`config.mk`:
```
export PLATFORM = asap7
export DESIGN_NAME = grid_update_ctrl
export DESIGN_NICKNAME = d
export VERILOG_FILES = /design/src/rtl/grid_update_ctrl.sv
export SDC_FILE = /design/constraint.sdc
export NUM_CORES = 1
export LEC_CHECK = 0
export BUFFER_PORTS_ARGS = -buffer_cell BUFx2_ASAP7_75t_R
export CAP_MARGIN = 20
export CORE_ASPECT_RATIO = 0.75
export CORE_UTILIZATION = 30
export CORNER = BC
export CTS_CLUSTER_SIZE = 25
export DETAILED_ROUTE_END_ITERATION = 10
export PLACE_DENSITY = 0.57
export SYNTH_ARGS = -nofsm -noshare
export SYNTH_HDL_FRONTEND = slang
export SYNTH_SLANG_ARGS = --single-unit
```
`constraint.sdc`:
```
# times in ps, capacitances in fF
create_clock -name CLOCK -period 260 [get_ports CLOCK]
set_input_delay 0 -clock CLOCK [delete_from_list [all_inputs] [get_ports CLOCK]]
set_output_delay 0 -clock CLOCK [all_outputs]
set_load 1 [all_outputs]
```
`src/rtl/grid_update_ctrl.sv`:
```
// Grid cell store for the maze display: four-phase update port from the Arduino,
// full-grid clear sequencer, robot trail tracking and a registered renderer read port.
module grid_update_ctrl #(
  parameter int COLS = 4,
  parameter int ROWS = 5
) (
  input  logic       CLOCK,
  input  logic       RESET,
  input  logic       UPD_VALID,
  input  logic [2:0] UPD_X,
  input  logic [2:0] UPD_Y,
  input  logic [1:0] UPD_TYPE,
  output logic       UPD_ACK,
  input  logic       CLEAR_REQ,
  input  logic [2:0] RD_X,
  input  logic [2:0] RD_Y,
  output logic [7:0] RD_COLOR,
  output logic       BUSY,
  output logic       ERR
);

  localparam int NCELL = ROWS * COLS;
  localparam int IDX_W = (NCELL > 1) ? $clog2(NCELL) : 1;

  localparam logic [2:0] ST_IDLE     = 3'd0;
  localparam logic [2:0] ST_CLEAR    = 3'd1;
  localparam logic [2:0] ST_WR_OLD   = 3'd2;
  localparam logic [2:0] ST_WR_NEW   = 3'd3;
  localparam logic [2:0] ST_ACK_WAIT = 3'd4;

  localparam logic [1:0] T_ROBOT = 2'd2;
  localparam logic [7:0] C_VISITED = 8'h1C;

  function automatic logic [7:0] type_color(input logic [1:0] t);
    case (t)
      2'd0:    type_color = 8'h00;
      2'd1:    type_color = 8'h1C;
      2'd2:    type_color = 8'hE0;
      default: type_color = 8'h03;
    endcase
  endfunction

  logic [7:0]       mem [NCELL];
  logic             vld_s1, vld_s2;
  logic [2:0]       state;
  logic [IDX_W-1:0] clr_idx, tgt_idx, rob_idx;
  logic [1:0]       tgt_type;
  logic             rob_vld, clr_pend, ack_r, err_r;

  logic             upd_in_rng, rd_in_rng, clr_last;
  logic [IDX_W-1:0] upd_idx, rd_idx;
  logic             mem_we;
  logic [IDX_W-1:0] mem_addr;
  logic [7:0]       mem_wdata;

  assign upd_in_rng = (int'(UPD_X) < COLS) && (int'(UPD_Y) < ROWS);
  assign upd_idx    = IDX_W'(int'(UPD_Y) * COLS + int'(UPD_X));
  assign rd_in_rng  = (int'(RD_X) < COLS) && (int'(RD_Y) < ROWS);
  assign rd_idx     = IDX_W'(int'(RD_Y) * COLS + int'(RD_X));
  assign clr_last   = (clr_idx == IDX_W'(NCELL - 1));

  assign UPD_ACK = ack_r;
  assign ERR     = err_r;
  assign BUSY    = (state == ST_CLEAR) || (state == ST_WR_OLD) || (state == ST_WR_NEW);

  // Single write port; only the clear/write states drive it.
  always_comb begin
    mem_we    = 1'b0;
    mem_addr  = '0;
    mem_wdata = 8'h00;
    if (!RESET) begin
      case (state)
        ST_CLEAR: begin
          mem_we   = 1'b1;
          mem_addr = clr_idx;
        end
        ST_WR_OLD: begin
          mem_we    = 1'b1;
          mem_addr  = rob_idx;
          mem_wdata = C_VISITED;
        end
        ST_WR_NEW: begin
          mem_we    = 1'b1;
          mem_addr  = tgt_idx;
          mem_wdata = type_color(tgt_type);
        end
        default: mem_we = 1'b0;
      endcase
    end
  end

  always_ff @(posedge CLOCK) begin
    if (mem_we) mem[mem_addr] <= mem_wdata;
  end

  // Non-blocking read of the array gives read-before-write on a shared cell.
  always_ff @(posedge CLOCK) begin
    if (RESET)          RD_COLOR <= 8'h00;
    else if (rd_in_rng) RD_COLOR <= mem[rd_idx];
    else                RD_COLOR <= 8'h00;
  end

  always_ff @(posedge CLOCK) begin
    if (RESET) begin
      state    <= ST_CLEAR;
      clr_idx  <= '0;
      tgt_idx  <= '0;
      tgt_type <= 2'd0;
      rob_idx  <= '0;
      rob_vld  <= 1'b0;
      clr_pend <= 1'b0;
      ack_r    <= 1'b0;
      err_r    <= 1'b0;
      vld_s1   <= 1'b0;
      vld_s2   <= 1'b0;
    end else begin
      vld_s1 <= UPD_VALID;
      vld_s2 <= vld_s1;
      if (CLEAR_REQ) err_r <= 1'b0;
      // Clears requested mid-operation coalesce into one pending flag.
      if (CLEAR_REQ && state != ST_IDLE) clr_pend <= 1'b1;
      case (state)
        ST_IDLE: begin
          if (CLEAR_REQ || clr_pend) begin
            state    <= ST_CLEAR;
            clr_idx  <= '0;
            clr_pend <= 1'b0;
          end else if (vld_s2 && !ack_r) begin
            tgt_idx  <= upd_idx;
            tgt_type <= UPD_TYPE;
            if (!upd_in_rng) begin
              err_r <= 1'b1;
              ack_r <= 1'b1;
              state <= ST_ACK_WAIT;
            end else if (UPD_TYPE == T_ROBOT && rob_vld) begin
              state <= ST_WR_OLD;
            end else begin
              state <= ST_WR_NEW;
            end
          end
        end
        ST_CLEAR: begin
          rob_vld <= 1'b0;
          if (clr_last) state <= ST_IDLE;
          else          clr_idx <= clr_idx + 1'b1;
        end
        ST_WR_OLD: state <= ST_WR_NEW;
        ST_WR_NEW: begin
          if (tgt_type == T_ROBOT) begin
            rob_vld <= 1'b1;
            rob_idx <= tgt_idx;
          end
          ack_r <= 1'b1;
          state <= ST_ACK_WAIT;
        end
        ST_ACK_WAIT: begin
          if (!vld_s2) begin
            ack_r <= 1'b0;
            state <= ST_IDLE;
          end
        end
        default: state <= ST_IDLE;
      endcase
    end
  end

endmodule

```
* After elaboration in Yosys (flattened, before gate mapping)
Memories as Yosys holds them, arrays and structs flattened. A register that Yosys moved wholly into a read port is not among the register bits.
Index checks and enable logic that the tools add are counted.
** Operators by class
- Add/subtract/negate cells :: 3
- $lt $le $gt $ge :: 4
- Equality and inequality tests :: 17
- Multiplexer cells :: 34
- Bitwise operators :: 2
- Reduce and logical (&&, ||, !) cells :: 23
** Operators with widths (number)
- $pmux 8 s3 :: 1
- $mux 1 :: 18
- $pmux 8 s2 :: 1
- $mux 3 :: 5
- $mux 5 :: 3
- $pmux 3 s5 :: 1
- $pmux 5 s3 :: 1
- $ne 2x2->1 const B :: 7
- $lt 3x3->1 const B :: 4
- $add 5x3->5 :: 2
- $pmux 5 s2 :: 1
- $reduce_and 3->1 :: 3
- $mux 8 :: 1
- $eq 3x2->1 const B :: 2
- $reduce_bool 3->1 :: 2
- $add 5x1->5 const B :: 1
- $eq 5x5->1 const B :: 1
- $logic_and 1x1->1 :: 5
- $reduce_and 5->1 :: 1
- $eq 2x2->1 const B :: 2
- $reduce_and 2->1 :: 2
- $reduce_bool 2->1 :: 2
- $eq 3x1->1 const B :: 1
- $eq 3x3->1 const B :: 1
- 12 further kinds :: 15
** Word-level totals
- Flip-flop bits (word level) :: 26
- Memory bits (writable) :: 160
- Input bits :: 18
- Output and inout bits :: 11
- Memories kept :: 1
** Memory list
- mem :: depth 20, bits a word 8, rd ports 1, clocked after memory_dff 1, write ports 1, RTL line 43 : logic [7:0] mem [NCELL];

* Logic depth before layout (Yosys ltp)
- Word-level depth :: 7
- Gate-level depth with buffers :: 8
- Gate-level depth less buffers :: 6

* Worst setup path before layout
No wires, ideal clock.
- Path kind :: reg-to-reg
- From :: reg state[1]
- To :: mem mem[12][1]
- Setup time :: 15.0 ps
- Arrival :: 207.7 ps
- Data required time :: 245.0 ps
- Path slack :: 37.3 ps
- Stages on the path, launching flop included :: 8
- Buffers on the path :: 1
- Clock period less this slack :: 222.7 ps
- Path through :: DFFHQNx1 -> AND2x2 -> AO21x1 -> OAI21x1 -> NOR3x2 -> BUFx6f -> NAND2x1 -> AO21x2
** On the way
- Word-level cells in the longest chain between the ends :: 6
- Elaborated cells on any way between the ends :: 12
- Those cells by class :: 3 x eq/ne; 8 x mux; 1 x reduce/logical
** Ends and longest elaborated chain
- start, declared :: RTL line 45 : logic [2:0] state;
- start signal, assigned :: RTL line 105 : state <= ST_CLEAR;
- start signal, assigned :: RTL line 125 : state <= ST_CLEAR;
- start signal, assigned :: RTL line 134 : state <= ST_ACK_WAIT;
- $eq 3x1->1 or $eq 3x2->1 (tied branches) :: RTL line 72 : case (state)
- $reduce_or 3->1 (no line)
- $mux 1 :: RTL line 72
- $mux 1 :: RTL line 71 : if (!RESET) begin
- $mux 1 :: RTL line 93 : if (mem_we) mem[mem_addr] <= mem_wdata;
- $mux 1 (implied by the code) :: RTL line 93
- end, declared :: RTL line 43
Parallel ways exist; a longest one is shown, timed or not.

* Worst setup path in the final report
- From :: reg state[1]
- To :: mem mem[12][4]
The elaborated chain is that of the path after synthesis.

==> impl_summary.txt <==
----------------------------------------------------
[Floorplan]
  Count of boundary I/O pins ... 29
  Number of rows created at floorplan ... 48
  Core box area ... 227.4 um^2
  Total Die Area ... 297.8 um^2
  Die span in y ... 15.20 um
  Initial core utilization ... 0.3063
  Die Span X ... 19.60 um

[Layout]
  Share of the core filled with cells ... 0.3362
  Number of standard cells in the final layout excluding fillers ... 697
  Area growth from synthesis to layout ... 9.753%
  # nets final ... 615
  Final design area excluding fillers ... 76.46 um^2
  Share of post-route cells with drive strength above 1 ... 0.3777
  Diodes inserted ... 0
  Layout filler cell count ... 1064

[Timing]
  Transition time at the pin with the least slew margin ... 104.5 ps
  Setup TNS after final layout ... 0 ps
  Worst-case hold slack ... 4.684 ps
  Maximum clock rate ... 3964 MHz
  Post-Route Skew ... 3.612 ps
  RSZ-0062 raised after global routing ... false
  Number of pins exceeding their max-slew limit in the final report ... 0
  Headroom to the max-slew limit ... 0.6734
  Setup slack of the critical path after layout ... 7.735 ps
  Crit path time final ... 252.3 ps
  Hold Violations, Final ... 0
  Number of setup violations in the final report ... 0
  Final worst-path cycle share ... 0.9702

[Power]
  Power Dens Cells ... 13990 nW/um^2
  Max rail drop VDD ... 2.778 mV
  Post-route total power ... 1.069 mW
  Static power due to leakage ... 50.67 nW

[CTS]
  Post-CTS repair timing setup buffer count ... 0
  Clock root buffer master ... BUFx4_ASAP7_75t_R
  Post-CTS clock slew at the launch and capture registers of the worst setup and hold paths ... 21 ps
  Clock insertion delay at the later pin of the skew report ... 50 ps
  Number of buffers created by CTS ... 9
  Deepest level of the CTS H-tree ... 3
  Sinks on Clock Net ... 89
  CTS tree ... done
  Maximum root-to-sink buffer count ... 2

[Critical path]
  Worst reg2reg path endpoint ... mem[12][4]$_DFFE_PP_
  Endpoint class of the critical path ... flop
  Startpoint kind of the worst setup timing path ... flop
  Critical register-to-register path startpoint ... state[1]$_SDFFE_PP0P_
  Critical-path maximum fanout ... 13
  Internal reg-to-reg setup slack ... 8 ps
  Critical path arrival ... 294 ps
  Worst-case reg-to-reg path depth ... 6
  Type of the worst setup path ... flop to flop
  Data required time at the worst endpoint ... 302 ps

[Detailed routing]
  1st-pass router iterations ... 4
  Number of vias per cell ... 7.099
  Violation count after the first detailed-route iteration ... 123
  Length of routed M4 wiring ... 115 um
  Wl on M2 ... 679 um
  Count of unresolved DRC violations after routing ... 0
  Antenna viol nets, final ... 0
  DR vias ... 4948
  Routed length on M3 ... 619 um
  Per-cell routed wire length ... 2.056 um
  Total wire length after detailed routing ... 1433 um

[Yosys]
  Mean area per synthesized cell ... 0.1267 um^2
  Fraction of post-synthesis cell area in the top cell type by area ... 0.3725
  Post-Synthesis Cell Area ... 69.66 um^2
  Area leader, netlist ... DFFHQNx1_ASAP7_75t_R
  Number of standard cells after synthesis ... 550
  Count of distinct cell types in the synthesized netlist ... 36
  Post-synth ARST share ... 0
  Most numerous cell types in the synthesized netlist ... DFFHQNx1_ASAP7_75t_R, NAND2x1_ASAP7_75t_R, INVx1_ASAP7_75t_R, OA211x2_ASAP7_75t_R, AND3x1_ASAP7_75t_R
  Net Count, Synth ... 568
  Largest cells by area after synthesis ... DFFHQNx1_ASAP7_75t_R, NAND2x1_ASAP7_75t_R, OA211x2_ASAP7_75t_R
  Number of register bits inferred by synthesis ... 89
  Portion of the post-synthesis area used by sequential elements ... 0.3725
  Most frequently used cell type in the post-synthesis netlist ... DFFHQNx1_ASAP7_75t_R
  Most used DFF post-synth ... DFFHQNx1_ASAP7_75t_R
  Yosys warnings ... 1

[Placed design]
  Count of placed standard cells including taps ... 643
  Final RePlAce weighted congestion ... 0.5638
  Cell area after placement ... 72.13 um^2
  Number of buffer cells added on primary ports ... 28
  Dpl ws ... -3.952 ps
  Dpl hpwl ... 1056 um

[Hold path]
  Class of the most critical hold timing path ... input port to flop
  Number of instances on the worst hold path ... 5
  Startpoint of the worst hold path ... UPD_X[0]
  Endpoint, Worst Hold ... tgt_idx[0]$_SDFFE_PP0P_

[GRT]
  Maximum number of pins on one net before global-route repair ... 35
  Number of global-route vias before repair ... 4414
  Tot GR Track Use ... 0.05979
  Total gr overflow ... 0
  Global-route wire length before repair ... 2260 um

[Run]
  Maximum capacitance violations ... 0

[Run status]
  Result of the run ... finished, final reports clean

----------------------------------------------------
==> sequential cells by signal, indices dropped and copies added (netlist names) <==
signal    count
ERR           1
RD_COLOR      3
UPD_ACK       1
clr_idx       5
clr_pend      1
mem          60
rob_idx       5
rob_vld       1
state         3
tgt_idx       5
tgt_type      2
vld_s1        1
vld_s2        1
==> report_power, final <==
part | switching, mW | total [mW] | internal [mW]
sequential | 0.0306 | 0.597 | 0.567
combinational | 0.0809 | 0.181 | 0.100
clock | 0.183 | 0.291 | 0.107
total | 0.295 | 1.07 | 0.775
==> cells in the final DEF, fill, tap and decap left out, drive strengths merged, types with 3 or more instances in the layout <==
| cell | n |
|---|---|
| BUF | 85 |
| OAI21 | 7 |
| OR5 | 3 |
| XNOR2 | 4 |
| AOI21 | 14 |
| OA21 | 26 |
| XOR2 | 6 |
| INV | 59 |
| AO21 | 47 |
| DFFHQN | 89 |
| AND4 | 9 |
| OR3 | 26 |
| OA211 | 46 |
| AND5 | 3 |
| AND3 | 42 |
| NAND2 | 85 |
| AND2 | 18 |
| AO211 | 3 |
| NOR2 | 7 |
| OR2 | 3 |
| NOR3 | 5 |
| OR4 | 9 |
==> cell families (layout without fill, tap and decap cells) <==
kind of cell,count (synthesis),count (layout),share of synthesized area
simple gates,212,212,0.2959
buf+inv,93,144,0.08016
flops,89,89,0.3725
xor+xnor,10,10,0.02302
compound gates,146,146,0.2283
==> critical path: stages, from the launching register on <==
cell and delay [ps]:
DFFHQNx2_ASAP7_75t_R 62, INVx3_ASAP7_75t_R 21, AO21x1_ASAP7_75t_R 24, OAI21x1_ASAP7_75t_R 44, NOR3x2_ASAP7_75t_R 44, NAND2x1_ASAP7_75t_R 23
AO21x2_ASAP7_75t_R 20
==> per-layer routing <==
layer	up-vias	GRT usage	share of wire
M1	1979	-	-
M2	2691	0.1559	0.47
M3	251	0.1049	0.43
M4	23	0.02139	0.080
M5	2	0.009505	0.013
M6	2	0	0
M7	-	0	0
==> timing repair <==
item / 4_1_cts / 5_1_grt
resized for setup: 1 / 1
cloned: 0 / 0
hold endpoints to repair: 21 / 0
endpoints found under the setup margin: 5 / 3
hold buffers: 39 / 0
==> layout make-up <==
type	count	area, um^2	share of cell area
clock inverter	4	0.3499	0.004577
tap	96	2.799	0.03661
multi-input combinational	368	38.13	0.4987
sequential	89	25.98	0.3398
clock buffer	11	1.108	0.01449
inverter	55	2.479	0.03242
timing repair buffer	74	5.613	0.07342
==> worst max-delay path by stage <==
stage	slack, ps	end	start
final	8	mem[12][4]$_DFFE_PP_	state[1]$_SDFFE_PP0P_
after global routing	1	mem[12][4]$_DFFE_PP_	state[1]$_SDFFE_PP0P_
after CTS	10	mem[12][4]$_DFFE_PP_	state[2]$_SDFFE_PP0P_
after detailed placement	-4	mem[12][4]$_DFFE_PP_	state[1]$_SDFFE_PP0P_
after global placement	0.6	mem[12][6]$_DFFE_PP_	state[1]$_SDFFE_PP0P_
after floorplan	37	mem[12][1]$_DFFE_PP_	state[1]$_SDFFE_PP0P_
Note: power is estimated with default switching activity, not from simulation.
